$ cat config.mk
export PLATFORM = ihp-sg13g2
export DESIGN_NAME = pipe_stage_elastic
export DESIGN_NICKNAME = d
export VERILOG_FILES = /design/src/rtl/pipe_pkg.sv /design/src/rtl/pipe_stage_elastic_sat_counter.sv /design/src/rtl/pipe_stage_elastic.sv
export SDC_FILE = /design/constraint.sdc
export NUM_CORES = 1
export LEC_CHECK = 0
export BUFFER_PORTS_ARGS = -buffer_cell sg13g2_buf_2
export CAP_MARGIN = 20
export CELL_PAD_IN_SITES_DETAIL_PLACEMENT = 1
export CELL_PAD_IN_SITES_GLOBAL_PLACEMENT = 1
export CORE_MARGIN = 20
export CORE_UTILIZATION = 47
export CTS_CLUSTER_SIZE = 7
export DETAILED_ROUTE_END_ITERATION = 12
export PLACE_DENSITY = 0.91
export SYNTH_ARGS = -nofsm -noshare
export SYNTH_HDL_FRONTEND = slang
export SYNTH_SLANG_ARGS = --single-unit
export TNS_END_PERCENT = 1
$ cat constraint.sdc
create_clock -name clk -period 2.41 [get_ports clk]
set_input_delay 0.241 -clock clk [delete_from_list [all_inputs] [get_ports clk]]
set_output_delay 0.241 -clock clk [all_outputs]
set_load 0.02 [all_outputs]
$ cat src/rtl/pipe_pkg.sv
// Shared types for the elastic pipeline-stage register: FSM state encoding,
// packed control payload and the bubble value used when a beat is squashed.
package pipe_pkg;

  typedef enum logic [1:0] {
    EMPTY = 2'd0,
    ONE   = 2'd1,
    TWO   = 2'd2
  } state_t;

  typedef struct packed {
    logic       regwrite;
    logic       memtoreg;
    logic       memwrite;
    logic       branch;
    logic [1:0] alucontrol;
    logic       alusrc;
    logic       regdst;
  } ctrl_t;

  localparam int CTRL_BITS = $bits(ctrl_t);

  // An all-zero control word cannot write the register file or memory.
  localparam ctrl_t CTRL_BUBBLE = '0;

endpackage

$ cat src/rtl/pipe_stage_elastic_sat_counter.sv
// Saturating up-counter with asynchronous active-low clear; it sticks at its
// maximum value instead of wrapping.
module sat_counter #(
  parameter int W = 16
) (
  input  logic         clk,
  input  logic         rst_n,
  input  logic         inc,
  output logic [W-1:0] count
);

  always_ff @(posedge clk or negedge rst_n) begin
    if (!rst_n) begin
      count <= '0;
    end else if (inc && (count != {W{1'b1}})) begin
      count <= count + W'(1);
    end
  end

endmodule

$ cat src/rtl/pipe_stage_elastic.sv
// Elastic pipeline-stage register: valid/ready handshake, optional 2-entry skid
// buffer, synchronous flush to a bubble and a saturating stall-cycle counter.
module pipe_stage_elastic
  import pipe_pkg::*;
#(
  parameter int DATA_W  = 32,
  parameter int CTRL_W  = CTRL_BITS,
  parameter bit SKID_EN = 1'b1,
  parameter int CNT_W   = 16
) (
  input  logic              clk,
  input  logic              rst_n,
  input  logic              in_valid,
  output logic              in_ready,
  input  logic [DATA_W-1:0] in_data,
  input  logic [CTRL_W-1:0] in_ctrl,
  input  logic              flush,
  output logic              out_valid,
  input  logic              out_ready,
  output logic [DATA_W-1:0] out_data,
  output logic [CTRL_W-1:0] out_ctrl,
  output logic [1:0]        occupancy,
  output logic [CNT_W-1:0]  stall_cycles,
  output state_t            state_dbg
);

  // Handshake contract: a beat moves on a port only in a cycle where both
  // valid and ready are high at the rising edge; valid never waits on ready.

  state_t            state_q, state_d;
  logic              main_valid, skid_valid;
  logic              acc, take;
  logic              load_main, load_skid, skid_to_main;
  logic [DATA_W-1:0] main_data, skid_data;
  logic [CTRL_W-1:0] main_ctrl, skid_ctrl;

  assign main_valid = (state_q != EMPTY);
  assign skid_valid = (state_q == TWO);

  // With the skid buffer in_ready depends only on state, breaking the
  // combinational path from out_ready back upstream.
  assign in_ready  = SKID_EN ? !skid_valid : (!main_valid || out_ready);
  assign out_valid = main_valid;
  assign acc       = in_valid && in_ready;
  assign take      = out_valid && out_ready;

  always_comb begin
    state_d      = state_q;
    load_main    = 1'b0;
    load_skid    = 1'b0;
    skid_to_main = 1'b0;
    if (flush) begin
      state_d = EMPTY;
    end else if (SKID_EN) begin
      case (state_q)
        EMPTY: begin
          if (acc) begin
            state_d   = ONE;
            load_main = 1'b1;
          end
        end
        ONE: begin
          if (acc && take) begin
            load_main = 1'b1;
          end else if (acc) begin
            state_d   = TWO;
            load_skid = 1'b1;
          end else if (take) begin
            state_d = EMPTY;
          end
        end
        TWO: begin
          if (take) begin
            state_d      = ONE;
            skid_to_main = 1'b1;
          end
        end
        default: state_d = EMPTY;
      endcase
    end else begin
      if (acc) begin
        state_d   = ONE;
        load_main = 1'b1;
      end else if (take) begin
        state_d = EMPTY;
      end
    end
  end

  always_ff @(posedge clk or negedge rst_n) begin
    if (!rst_n) begin
      state_q <= EMPTY;
    end else begin
      state_q <= state_d;
    end
  end

  // Datapath payload carries no reset; stale values are harmless once invalid.
  always_ff @(posedge clk) begin
    if (load_main) begin
      main_data <= in_data;
    end else if (skid_to_main) begin
      main_data <= skid_data;
    end
    if (load_skid) begin
      skid_data <= in_data;
    end
  end

  always_ff @(posedge clk or negedge rst_n) begin
    if (!rst_n) begin
      main_ctrl <= CTRL_W'(CTRL_BUBBLE);
      skid_ctrl <= CTRL_W'(CTRL_BUBBLE);
    end else if (flush) begin
      main_ctrl <= CTRL_W'(CTRL_BUBBLE);
      skid_ctrl <= CTRL_W'(CTRL_BUBBLE);
    end else begin
      if (load_main) begin
        main_ctrl <= in_ctrl;
      end else if (skid_to_main) begin
        main_ctrl <= skid_ctrl;
      end
      if (load_skid) begin
        skid_ctrl <= in_ctrl;
      end
    end
  end

  assign out_data  = main_data;
  assign out_ctrl  = out_valid ? main_ctrl : CTRL_W'(CTRL_BUBBLE);
  assign occupancy = {1'b0, main_valid} + {1'b0, skid_valid};
  assign state_dbg = state_q;

  sat_counter #(
    .W(CNT_W)
  ) u_stall_cnt (
    .clk  (clk),
    .rst_n(rst_n),
    .inc  (out_valid && !out_ready && !flush),
    .count(stall_cycles)
  );

endmodule

==> results by stage, run 1 <==
Layout:
- Leaving out fill and tap cells, the most frequent cells in the layout are buf_2, dfrbpq_1, tiehi, inv_1, mux2_1.
- The most common cell after layout, fill and taps aside is buf_2.
- Summing all flip-flop and latch instances after layout gives slightly below 5000 um2.
- The final net count is 634.
- Summing all multi-input logic gate instances after layout gives ~2700 um2.
- The core occupancy in the finished layout is 0.609.
- The synthesis-to-finish area growth is 24.5%.
- Fill cells in the final layout number ~1,100.
- The finished layout holds 601 standard cells, fillers aside.
- The repair_antennas step left the layout with diodes totalling 0.
- In the final layout, the share of cells above drive strength 1 is 0.213.

Power and ir drop:
- The power per unit of standard cell area is ~420 nW/um2.
- The worst-case vdd ir drop is 3.85 mV.
- The static leakage is 383 nW.

Global route:
- The via count of the first global-routing pass was 3,774.
- The number of antenna violations at the first check in global routing came to 0.
- The total overflow left after global routing is 0.
- The global-route wire length before repair is between 20,000 and 30,000 um.
- Across every metal layer, demand over resource in global routing totals 0.0820.
- The maximum number of pins on one net before global-route repair is 17.

Timing:
- The maximum clock rate is 623 MHz.
- For the pin with the worst max-slew slack, the measured transition is between 0.3 and 0.4 ns.
- The minimum period implied by the final worst setup slack is between 1.5 and 2 ns.
- The final hold violation count is 0.
- The worst hold slack across all endpoints is between 0.07 and 0.08 ns.
- Setup violations remaining at the end of the flow were counted as 0.
- The worst clock skew is approximately 0.0048 ns.
- The count of pins over their slew limit is 0.
- The number of max-fanout violations in the final report is 1.
- Setup repair after global routing left no endpoint under its margin.
- Of the available clock period, the critical path in the final layout requires 0.666.
- Across all setup checks in the final design, the least slack found is approximately 0.81 ns.
- The relative slew slack is 0.868.
- The final-layout setup total negative slack is 0 ns.

Critical path:
- The worst setup path is captured at a flop.
- The highest cell delay on the worst timing path is 0.24 ns.
- Data arrives at the worst endpoint at roughly 1.8 ns.
- The data required time of the worst path is ~2.6 ns.
- The worst setup path is launched from a flop.
- Grouping stages by cell kind, the critical path spends the most delay in buffers and inverters.
- In this design, the critical path's most frequently occurring cell is buf_1.
- The category of the most critical setup path is flop to flop.
- The critical path contains buffers and inverters numbering 3 combined.
- The largest fanout of any net on the critical path is 8.
- Traced cell by cell, the critical path runs through nand2b_1 > nor3_2 > buf_2 > buf_1 > buf_1 > a22oi_1 > o21ai_1.
- The slowest cell on the critical path is dfrbpq_1.

Placement:
- Prior to clock tree synthesis, the placed netlist has a worst setup slack of roughly 0.80 ns.
- The number of placed instances with taps included is 570.
- The count of port buffers added during placement is ~110.
- The post-detailed-placement half-perimeter wirelength is between 10,000 and 15,000 um.
- The placer's final routability congestion estimate is ~0.53.

Detailed routing:
- Signal routing reaches up to Metal4.
- In the final routing, the length of wire on Metal2 measures 9870 um.
- The count of nets left with antenna violations once routing finished came out at 0.
- After detailed routing, the number of vias per cell comes to 5.69.
- The total length of routed Metal4 wires is ~330 um.
- The detailed-route DRC error count is 0.
- The first TritonRoute pass finished after 4 iterations.
- The Metal3 routed wirelength is between 6000 and 7000 um.
- The final layout contains routed wiring with a total length of ~17,000 um.
- The detailed-route wire length per cell is between 20 and 30 um.
- The total number of vias is about 3,400.
- After the first detailed-routing iteration, the DRC count stood at around 200.

Floorplanning:
- The row count is 33.
- The starting density of the core is 0.489.
- The horizontal die dimension is 169 um.
- Across the placement rows, the number of tap cells is 0.
- Measured along the y axis, the die boundary spans about 170 um.
- The floorplan step defined a die boundary enclosing roughly 29,000 um2.
- 107 I/O pins were placed.
- In this run the standard cell core region covers roughly 16,000 um2.

Job:
- The tool flagged a number of max-cap violations equal to 0.

Clocking:
- Clock tree synthesis found a total of 98 sinks.
- The number of buffers inserted for hold repair after clock tree synthesis is 0.
- The clock tree from TritonCTS is built.
- The clock passes through at most 2 buffers.
- Gates resized during post-CTS repair numbered 0.
- Buffers inserted during clock tree synthesis total 17.
- The clock latency of the later-clocked register in the worst-skew pair is between 0.3 and 0.4 ns.
- In this run the clock root is driven by a buf_4.
- The number of H-tree levels is 4.
- The number of setup buffers added after CTS is 0.
- The register clock-pin slew on the reported worst setup and hold paths is 0.04 ns.

Yosys:
- Synthesis inferred 98 register bits.
- The number of different library cells used by synthesis comes to 26.
- The average footprint of a synthesized cell is 20.1 um2.
- The synthesized instance count is between 300 and 400.
- The sequential cell area fraction in the yosys report is 0.609.
- The synthesized netlist occupies a cell area of a little under 8000 um2.
- For this run, the number of Yosys warnings is 1.

Min path:
- The tightest min-delay check is of the primary input to async pin type.

Outcome:
- The final reports fail on max-fanout violations.
- The flow ran to the end, but the final reports show violations.
## Yosys cell counts
library cell / instances / share of area
nand2_1: 16 / 0.015
nor2_1: 7 / 0.0064
nor4_1: 8 / 0.011
inv_1: 39 / 0.027
xor2_1: 4 / 0.0074
o21ai_1: 43 / 0.050
buf_2: 12 / 0.014
and2_1: 12 / 0.014
nand4_1: 2 / 0.0028
nor4_2: 1 / 0.0028
and3_1: 2 / 0.0032
nor2b_1: 11 / 0.013
dfrbpq_1: 98 / 0.61
or3_1: 1 / 0.0016
a22oi_1: 32 / 0.044
buf_1: 10 / 0.0092
nand2b_1: 15 / 0.017
nor3_1: 4 / 0.0046
a21oi_1: 10 / 0.012
xnor2_1: 2 / 0.0037
nand3_1: 6 / 0.0069
nor3_2: 2 / 0.0041
mux2_1: 50 / 0.12
tiehi: 1 / 0.00092
or2_1: 4 / 0.0046
or4_1: 1 / 0.0018
## area by class of cell
cell class | count | share of cell area
timing repair buffer | 136 | 0.121
clock buffer | 17 | 0.0400
tie | 64 | 0.0474
clock inverter | 14 | 0.00777
sequential | 98 | 0.490
inverter | 39 | 0.0216
multi-input combinational | 233 | 0.273
## registers in the layout (all words and copies together) (netlist names)
register / flops
main_ctrl: 8
out_data: 32
skid_ctrl: 8
skid_data: 32
state_dbg: 2
u_stall_cnt.count: 16
## where the power goes
part / switching, mW / total (mW) / internal, mW
combinational: 0.266 / 0.498 / 0.232
clock: 0.410 / 0.928 / 0.518
sequential: 0.124 / 2.68 / 2.56
## metrics by stage
stage          total power, mW  cell area [um2]
6_report                  4.11             9810
5_1_grt                   4.27             9810
4_1_cts                   4.14             9810
3_5_place_dp              3.20             9340
3_3_place_gp              3.17             9340
2_1_floorplan             2.96             8340
## per-layer routing
| metal | vias up | track usage |
|---|---|---|
| Metal4 | 0 | 0 |
| Metal2 | 1581 | 0.228 |
| Metal3 | 65 | 0.114 |
| Metal1 | 1775 | - |
| Metal5 | - | 0 |
## worst paths after layout
check | startpoint | endpoint | slack [ns] | cells past startpoint
min in group clk | in_ctrl[0] | skid_ctrl[0] | 0.08 | 3
max reg2reg | state_dbg[0] | out_data[1] | 0.81 | 7
max in group asynchronous | rst_n | state_dbg[1] | 1.76 | 3
min | rst_n | main_ctrl[4] | 0.08 | 1
max | state_dbg[0] | out_data[1] | 0.81 | 7
min reg2reg | u_stall_cnt.count[8] | u_stall_cnt.count[8] | 0.30 | 1
## cell families after synthesis
family | Yosys count | synth area share
AOI/OAI and AO/OA | 85 | 0.105
xor gates and xnor gates | 6 | 0.0111
DFF | 98 | 0.609
and+or+nand+nor | 92 | 0.108
buffers and inverters | 61 | 0.0500
other | 1 | 0.000921
muxes | 50 | 0.115
Note: power is estimated with default switching activity, not from simulation.
==> inputs of run 2 (changes only) <==
--- a/config.mk
+++ b/config.mk
@@ -5,15 +5,16 @@
 export SDC_FILE = /design/constraint.sdc
 export NUM_CORES = 1
 export LEC_CHECK = 0
+export ABC_AREA = 1
 export BUFFER_PORTS_ARGS = -buffer_cell sg13g2_buf_2
 export CAP_MARGIN = 20
 export CELL_PAD_IN_SITES_DETAIL_PLACEMENT = 1
 export CELL_PAD_IN_SITES_GLOBAL_PLACEMENT = 1
 export CORE_MARGIN = 20
-export CORE_UTILIZATION = 47
+export CORE_UTILIZATION = 39
 export CTS_CLUSTER_SIZE = 7
 export DETAILED_ROUTE_END_ITERATION = 12
-export PLACE_DENSITY = 0.91
+export PLACE_DENSITY = 0.81
 export SYNTH_ARGS = -nofsm -noshare
 export SYNTH_HDL_FRONTEND = slang
 export SYNTH_SLANG_ARGS = --single-unit
==> constraint.sdc (replaced) <==
create_clock -name clk -period 1.4 [get_ports clk]
set_input_delay 0.14 -clock clk [delete_from_list [all_inputs] [get_ports clk]]
set_output_delay 0.14 -clock clk [all_outputs]
set_load 0.02 [all_outputs]
==> results by stage, run 2 <==
Floorplanning:
- The well tap count is 0 (unchanged).
- The starting density of the core came to 0.409 (was 0.489).
- The area enclosed by the die boundary is 33,200 um2 (was 28,700 um2).
- The core footprint is 19,300 um2 (was 16,100 um2).
- The count of boundary I/O pins is 107 (unchanged).
- The row count is 36 (was 33).
- The horizontal die dimension is 182 um (was 169 um).
- The floorplan die height is 182 um (was 169 um).

Critical path:
- The number of cells on the worst reg-to-reg path is 11 (was 7).
- The signal arrival time at the worst endpoint is 1.82 ns (was 1.80 ns).
- The critical path launch point type is a flop (unchanged).
- The launch instance of the worst register-to-register path is u_stall_cnt.count[1] (was state_dbg[0]).
- The reg-to-reg endpoint was u_stall_cnt.count[7] (was out_data[1]).
- The worst-case register-to-register setup slack is -0.26 ns (was 0.81 ns).
- The beginning of the critical path is u_stall_cnt.count[1] (was state_dbg[0]).
- The data required time of the worst path came to 1.57 ns (was 2.60 ns).
- The nature of the critical path endpoint is a flop (unchanged).
- The category of the most critical setup path is flop to flop (unchanged).
- The capture point of the critical path was u_stall_cnt.count[7] (was out_data[1]).
- The largest fanout of any net on the critical path was 8 (unchanged).

Layout:
- The number of filler instances in the final layout is 1,302 (was 1,061).
- The sequential cell area was 4810 um2 (was 4800 um2).
- The core occupancy in the finished layout came to 0.555 (was 0.609).
- The final net count is 723 (was 634).
- The diode insertion count for antenna repair was 0 (unchanged).
- The synthesis-to-finish area growth is 35.7% (was 24.5%).
- Most frequent cells in the layout: buf_2, dfrbpq_1, inv_1, tiehi, buf_1 (was buf_2, dfrbpq_1, tiehi, inv_1, mux2_1).
- The final design area excluding fillers came to 10,700 um2 (was 9810 um2).
- The count of non-filler cells in the finished layout is 690 (was 601).
- The share of cells above drive strength 1 is 0.230 (was 0.213).
- The area of combinational cells with multiple inputs is 2610 um2 (was 2680 um2).
- The most common cell after layout, fill and taps aside was buf_2 (unchanged).

Detailed routing:
- The number of violations reported at the end of detailed-routing iteration 0 is 194 (was 203).
- The routed length on Metal2 is 11,700 um (was 9870 um).
- The Metal3 routed wirelength is 7050 um (was 6770 um).
- The total wire length after detailed routing came to 19,300 um (was 17,000 um).
- The detailed-route DRC error count is 0 (unchanged).
- The detailed-route wire length per cell is 28.0 um (was 28.2 um).
- The total number of vias came to 3,799 (was 3,421).
- The detailed-router iteration count before antenna repair is 4 (unchanged).
- The residual antenna-violating net count after detailed routing was 0 (unchanged).
- The total length of routed Metal4 wires is 516 um (was 330 um).
- The post-detailed-route via-to-cell ratio came to 5.51 (was 5.69).

Timing:
- The final period utilization is 1.18 (was 0.666).
- The count of pins over their slew limit was 0 (unchanged).
- The worst hold slack across all endpoints is 0.0431 ns (was 0.0800 ns).
- The maximum clock rate is 604 MHz (was 623 MHz).
- Unrepaired setup endpoints after global routing: true (was false).
- The relative slew slack is 0.840 (was 0.868).
- The worst clock skew is 0.00562 ns (was 0.00482 ns).
- The total of endpoints with negative setup slack in the final report is 16 (was 0).
- The final hold violation count is 0 (unchanged).
- The number of max-fanout violations in the final report was 1 (unchanged).
- The worst path setup slack after routing is -0.257 ns (was 0.805 ns).
- The minimum period implied by the final worst setup slack is 1.66 ns (was 1.60 ns).
- The pin slew with the least headroom to its limit was 0.402 ns (was 0.330 ns).

Placement:
- The count of port buffers added during placement was 106 (unchanged).
- The number of placed instances with taps included is 636 (was 570).
- The placer's final routability congestion estimate is 0.530 (was 0.531).
- The instance area after placement is 9650 um2 (was 9340 um2).
- The post-detailed-placement half-perimeter wirelength is 14,000 um (was 12,900 um).

Global route:
- The via count of the first global-routing pass is 4,029 (was 3,774).
- The total grt overflow was 0 (unchanged).
- The global-route wire length before repair was 28,300 um (was 26,800 um).
- The maximum number of pins on one net before global-route repair is 17 (unchanged).
- The total routing resource utilization after global routing is 0.0757 (was 0.0820).
- The number of antenna violations at the first check in global routing is 0 (unchanged).

Power and ir drop:
- The power per unit of standard cell area is 823 nW/um2 (was 419 nW/um2).
- The static leakage is 535 nW (was 383 nW).
- The worst-case vdd ir drop is 9.13 mV (was 3.85 mV).
- The total power consumption of the routed design was 8.80 mW (was 4.11 mW).

Clocking:
- The number of buffers inserted for hold repair after clock tree synthesis is 0 (unchanged).
- The clock latency of the later-clocked register in the worst-skew pair is 0.30 ns (was 0.33 ns).
- The clock tree from TritonCTS is built (unchanged).
- The root cell of the clock tree is buf_8 (was buf_4).
- The count of clock tree sinks is 98 (unchanged).
- The number of H-tree levels was 4 (unchanged).
- The number of buffers inserted during clock tree synthesis was 17 (unchanged).
- The worst-case clock buffer depth is 2 (unchanged).
- The register clock-pin slew on the reported worst setup and hold paths is 0.03 ns (was 0.04 ns).

Yosys:
- The share of Yosys cell area claimed by the top area cell type is 0.609 (about the same).
- The synthesized instance count is 426 (was 393).
- The Yosys warning count is 1 (unchanged).
- The synthesized cell area is 7890 um2 (was 7880 um2).
- The average footprint of a synthesized cell is 18.5 um2 (was 20.1 um2).
- The predominant post-synthesis flop cell is dfrbpq_1 (unchanged).
- The largest area contributor in the synthesized netlist is dfrbpq_1 (unchanged).
- Top post-synthesis cells by count: dfrbpq_1, o21ai_1, inv_1 (was dfrbpq_1, mux2_1, o21ai_1).
- Leading cell types by total area after synthesis: dfrbpq_1, mux2_1, o21ai_1, a22oi_1, nand2_1 (was dfrbpq_1, mux2_1, o21ai_1, a22oi_1, inv_1).
- The register bit total from synthesis is 98 (unchanged).
- The number of library cell types mapped by synthesis is 23 (was 26).
- The cell with the most instances after synthesis is dfrbpq_1 (unchanged).
- The sequential cell area fraction in the yosys report is 0.609 (about the same).

Job:
- The max-cap violation count is 0 (unchanged).

Outcome:
- Status: complete, but fails checks (unchanged).
- Failing checks: max-fanout violations, negative setup slack (was max-fanout violations).

Min path:
- The type of the tightest min-delay check is primary input to flop (was primary input to async pin).
run 2: critical path, stage by stage, from the launching register on:
cell and delay, ns:
dfrbpq_2 0.19, nand2_2 0.06, nor3_2 0.08, nand4_1 0.18, nor3_2 0.16, nand4_1 0.15
buf_2 0.12, nor3_2 0.10, nand3_1 0.17, buf_2 0.16, nand3_1 0.06, nand2_1 0.09
run 2: stage by stage:
stage	setup slack [ns]	setup TNS (ns)
after floorplan	-0.288	-10.30
after global routing	-0.410	-5.51
after detailed placement	-0.141	-1.85
final	-0.257	-3.15
after CTS	-0.0867	-0.945
after global placement	0.0000958	0
run 2: what timing repair did:
item / CTS / global route
gates resized for setup: 2 / 13
endpoints found under the setup margin: 16 / 70
pin swaps: 14 / 3
setup buffers: 18 / 5
run 2: power by group:
group          switching [mW]  internal (mW)
logic                   0.693          0.574
registers               0.239           4.70
clock network           0.861           1.74
run 2: layer usage:
metal   vias up  track usage  share of wire
Metal4        2      0.00175          0.027
Metal1     1976            -              -
Metal2     1727        0.213           0.61
Metal3       94        0.101           0.37
Metal5        -            0        0.00031
run 2: cell families after synthesis:
| group | synth area share |
|---|---|
| and+or+nand+nor | 0.120 |
| DFF | 0.609 |
| AOI/OAI and AO/OA | 0.119 |
| buffers and inverters | 0.0626 |
| muxes | 0.0736 |
| xor gates and xnor gates | 0.0147 |
| other | 0.000920 |
run 2: layout make-up:
cell class / count / area share
Inverter: 57 / 0.0295
Timing Repair Buffer: 191 / 0.157
Multi-Input combinational cell: 249 / 0.244
Clock buffer: 17 / 0.0700
Clock inverter: 14 / 0.00712
Sequential cell: 98 / 0.449
Tie cell: 64 / 0.0434
run 2: how the worst min path moves through the flow:
| stage | cells past startpoint | startpoint | slack (ns) | to |
|---|---|---|---|---|
| floorplan | 0 | rst_n | 0.24 | main_ctrl[0] |
| global placement | 2 | main_ctrl[2] | 0.28 | main_ctrl[2] |
| detailed placement | 2 | main_ctrl[7] | 0.28 | main_ctrl[7] |
| CTS | 2 | in_data[8] | 0.02 | skid_data[8] |
| global route | 2 | in_data[24] | 0.02 | skid_data[24] |
| finish | 2 | in_data[16] | 0.04 | skid_data[16] |
==> inputs of run 3 (changes only) <==
--- a/config.mk
+++ b/config.mk
@@ -11,10 +11,11 @@
 export CELL_PAD_IN_SITES_DETAIL_PLACEMENT = 1
 export CELL_PAD_IN_SITES_GLOBAL_PLACEMENT = 1
 export CORE_MARGIN = 20
-export CORE_UTILIZATION = 39
+export CORE_UTILIZATION = 43
 export CTS_CLUSTER_SIZE = 7
 export DETAILED_ROUTE_END_ITERATION = 12
-export PLACE_DENSITY = 0.81
+export PLACE_DENSITY = 0.85
+export SLEW_MARGIN = 10
 export SYNTH_ARGS = -nofsm -noshare
 export SYNTH_HDL_FRONTEND = slang
 export SYNTH_SLANG_ARGS = --single-unit
==> constraint.sdc (replaced) <==
create_clock -name clk -period 1.6 [get_ports clk]
set_input_delay 0.16 -clock clk [delete_from_list [all_inputs] [get_ports clk]]
set_output_delay 0.16 -clock clk [all_outputs]
set_load 0.02 [all_outputs]
==> results by stage, run 3 (synthesis gave the netlist of run 2 again) <==
Outcome:
- Status: complete, but fails checks (unchanged).
- Failing checks: max-fanout violations (was max-fanout violations, negative setup slack).

Clocking:
- The clock tree from TritonCTS is built (unchanged).
- The count of clock tree sinks is 98 (unchanged).
- The root cell of the clock tree is buf_4 (was buf_8).
- The clock latency of the later-clocked register in the worst-skew pair is 0.34 ns (was 0.30 ns).
- The number of H-tree levels was 4 (unchanged).
- The number of buffers inserted during clock tree synthesis is 17 (unchanged).
- The worst-case clock buffer depth is 2 (unchanged).
- The register clock-pin slew on the reported worst setup and hold paths was 0.04 ns (was 0.03 ns).

Critical path:
- The launch instance of the worst register-to-register path is u_stall_cnt.count[0] (was u_stall_cnt.count[1]).
- The worst-case register-to-register setup slack is 0.03 ns (was -0.26 ns).
- The nature of the critical path endpoint is a flop (unchanged).
- The largest fanout of any net on the critical path was 8 (unchanged).
- The reg-to-reg endpoint is u_stall_cnt.count[2] (was u_stall_cnt.count[7]).
- The beginning of the critical path was u_stall_cnt.count[0] (was u_stall_cnt.count[1]).
- The data required time of the worst path is 1.81 ns (was 1.57 ns).
- The capture point of the critical path is u_stall_cnt.count[2] (was u_stall_cnt.count[7]).
- The number of cells on the worst reg-to-reg path is 12 (was 11).
- The category of the most critical setup path is flop to flop (unchanged).
- The signal arrival time at the worst endpoint is 1.78 ns (was 1.82 ns).
- The critical path launch point type is a flop (unchanged).

Power and ir drop:
- The switching share of total power is 0.208 (was 0.204).
- The design internal power is 5.40 mW (was 7.01 mW).
- The sequential power share is 0.633 (was 0.561).
- The static leakage came to 458 nW (was 535 nW).
- The power per unit of standard cell area was 653 nW/um2 (was 823 nW/um2).
- The total net switching power is 1.42 mW (was 1.79 mW).
- The worst-case vdd ir drop is 6.58 mV (was 9.13 mV).
- The clock power share was 0.206 (was 0.295).
- The combinational fraction of design power came to 0.161 (was 0.144).

Floorplanning:
- The well tap count is 0 (unchanged).
- The count of boundary I/O pins is 107 (unchanged).
- The floorplan die height was 175 um (was 182 um).
- The area enclosed by the die boundary is 30,800 um2 (was 33,200 um2).
- The horizontal die dimension is 175 um (was 182 um).
- The core footprint is 17,800 um2 (was 19,300 um2).
- The starting density of the core is 0.442 (was 0.409).
- The row count is 35 (was 36).

Timing:
- The relative slew slack is 0.873 (was 0.840).
- The pin slew with the least headroom to its limit came to 0.319 ns (was 0.402 ns).
- The count of pins over their slew limit is 0 (unchanged).
- The minimum period implied by the final worst setup slack is 1.57 ns (was 1.66 ns).
- Unrepaired setup endpoints after global routing: true (unchanged).
- The number of max-fanout violations in the final report came to 1 (unchanged).
- The worst clock skew is 0.00888 ns (was 0.00562 ns).
- The total of endpoints with negative setup slack in the final report is 0 (was 16).
- The final hold violation count is 0 (unchanged).
- The maximum clock rate is 636 MHz (was 604 MHz).
- The final period utilization is 0.982 (was 1.18).

Layout:
- The most common cell after layout, fill and taps aside is buf_2 (unchanged).
- The final design area excluding fillers is 10,400 um2 (was 10,700 um2).
- The synthesis-to-finish area growth was 32.3% (was 35.7%).
- The diode insertion count for antenna repair is 0 (unchanged).
- The final net count was 714 (was 723).
- Most frequent cells in the layout: buf_2, dfrbpq_1, inv_1, tiehi, o21ai_1 (was buf_2, dfrbpq_1, inv_1, tiehi, buf_1).
- The count of non-filler cells in the finished layout was 681 (was 690).
- The share of cells above drive strength 1 came to 0.220 (was 0.230).

Detailed routing:
- The total wire length after detailed routing came to 17,800 um (was 19,300 um).
- The detailed-route DRC error count is 0 (unchanged).
- The detailed-route wire length per cell is 26.1 um (was 28.0 um).
- The total number of vias was 3,719 (was 3,799).
- The post-detailed-route via-to-cell ratio is 5.46 (was 5.51).
- The number of violations reported at the end of detailed-routing iteration 0 came to 131 (was 194).
- The detailed-router iteration count before antenna repair was 4 (unchanged).
- The residual antenna-violating net count after detailed routing is 0 (unchanged).

Global route:
- The global-route wire length before repair was 27,300 um (was 28,300 um).
- The number of antenna violations at the first check in global routing was 0 (unchanged).
- The total routing resource utilization after global routing is 0.0782 (was 0.0757).
- The via count of the first global-routing pass is 4,008 (was 4,029).
- The total grt overflow was 0 (unchanged).
- The maximum number of pins on one net before global-route repair is 17 (unchanged).

Placement:
- The instance area after placement is 9520 um2 (was 9650 um2).
- The number of placed instances with taps included is 617 (was 636).
- The placer's final routability congestion estimate came to 0.518 (was 0.530).
- The count of port buffers added during placement is 106 (unchanged).
- The post-detailed-placement half-perimeter wirelength is 13,500 um (was 14,000 um).

Job:
- The max-cap violation count is 0 (unchanged).

Min path:
- The type of the tightest min-delay check is primary input to flop (unchanged).
## run 3: changes by cell type in the layout (fill, tap and decap cells not counted), moves of 6 or more
cell           before  now
buf_8               4   20
buf_16             16    0
buf_2             120  114
dlygate4sd3_1       0   19
buf_1              64   42
## run 3: metrics by stage
stage / setup WS, ns / util / hold WS, ns / power, mW / setup TNS [ns]
after floorplan: -0.0879 / - / 0.257 / 4.92 / -0.894
after CTS: 0.00959 / 0.565 / 0.00206 / 6.85 / 0
after global routing: -0.118 / 0.585 / 0.000432 / 7.13 / -1.32
after global placement: 0.111 / 0.533 / 0.279 / 5.34 / 0
after detailed placement: -0.0820 / 0.533 / 0.284 / 5.40 / -0.546
final: 0.0288 / 0.585 / 0.0270 / 6.82 / 0
## run 3: cell type report
type / count / area (um2)
clock buffer: 17 / 392
inverter: 57 / 312
tie: 64 / 464
fill: 1178 / 7410
sequential: 98 / 4810
clock inverter: 14 / 76.2
multi-input combinational: 249 / 2590
timing repair buffer: 182 / 1790
## run 3: how the worst min path moves through the flow
stage,from,endpoint,slack [ns],depth (start not counted)
2_1_floorplan,rst_n,main_ctrl[0],0.26,0
3_3_place_gp,main_ctrl[1],main_ctrl[1],0.28,2
3_5_place_dp,main_ctrl[5],main_ctrl[5],0.28,2
4_1_cts,in_data[8],skid_data[8],0.002,2
5_1_grt,rst_n,u_stall_cnt.count[4],0.0004,1
6_report,in_data[22],skid_data[22],0.03,2
## run 3: critical path, cell delays in order (launching register included)
cell	delay, ns
dfrbpq_2	0.19
nand2_2	0.07
nor3_2	0.08
nand4_1	0.16
nor3_2	0.13
nand4_1	0.15
buf_1	0.11
nor2_1	0.09
nand3_1	0.15
nand2_2	0.09
buf_8	0.10
nand3_1	0.09
nand2_1	0.05
## run 3: power by group through the flow
stage	clock network [mW]	registers, mW	logic [mW]
2_1_floorplan	0	4.45	0.465
3_3_place_gp	0	4.34	1.00
3_5_place_dp	0	4.37	1.03
4_1_cts	1.45	4.32	1.08
5_1_grt	1.55	4.36	1.22
6_report	1.40	4.31	1.10
## run 3: per-layer routing
| metal | track usage | vias up | wire (um) |
|---|---|---|---|
| Metal5 | 0 | - | 0 |
| Metal4 | 0 | 0 | 472 |
| Metal3 | 0.113 | 61 | 7070 |
| Metal2 | 0.212 | 1705 | 10200 |
| Metal1 | - | 1953 | - |
## run 3: repair_timing
action,4_1_cts,5_1_grt
setup buffers,13,2
pin swaps,4,8
setup endpoints to repair,15,44
hold endpoints to repair,0,21
resized for setup,3,8
hold buffers,0,19
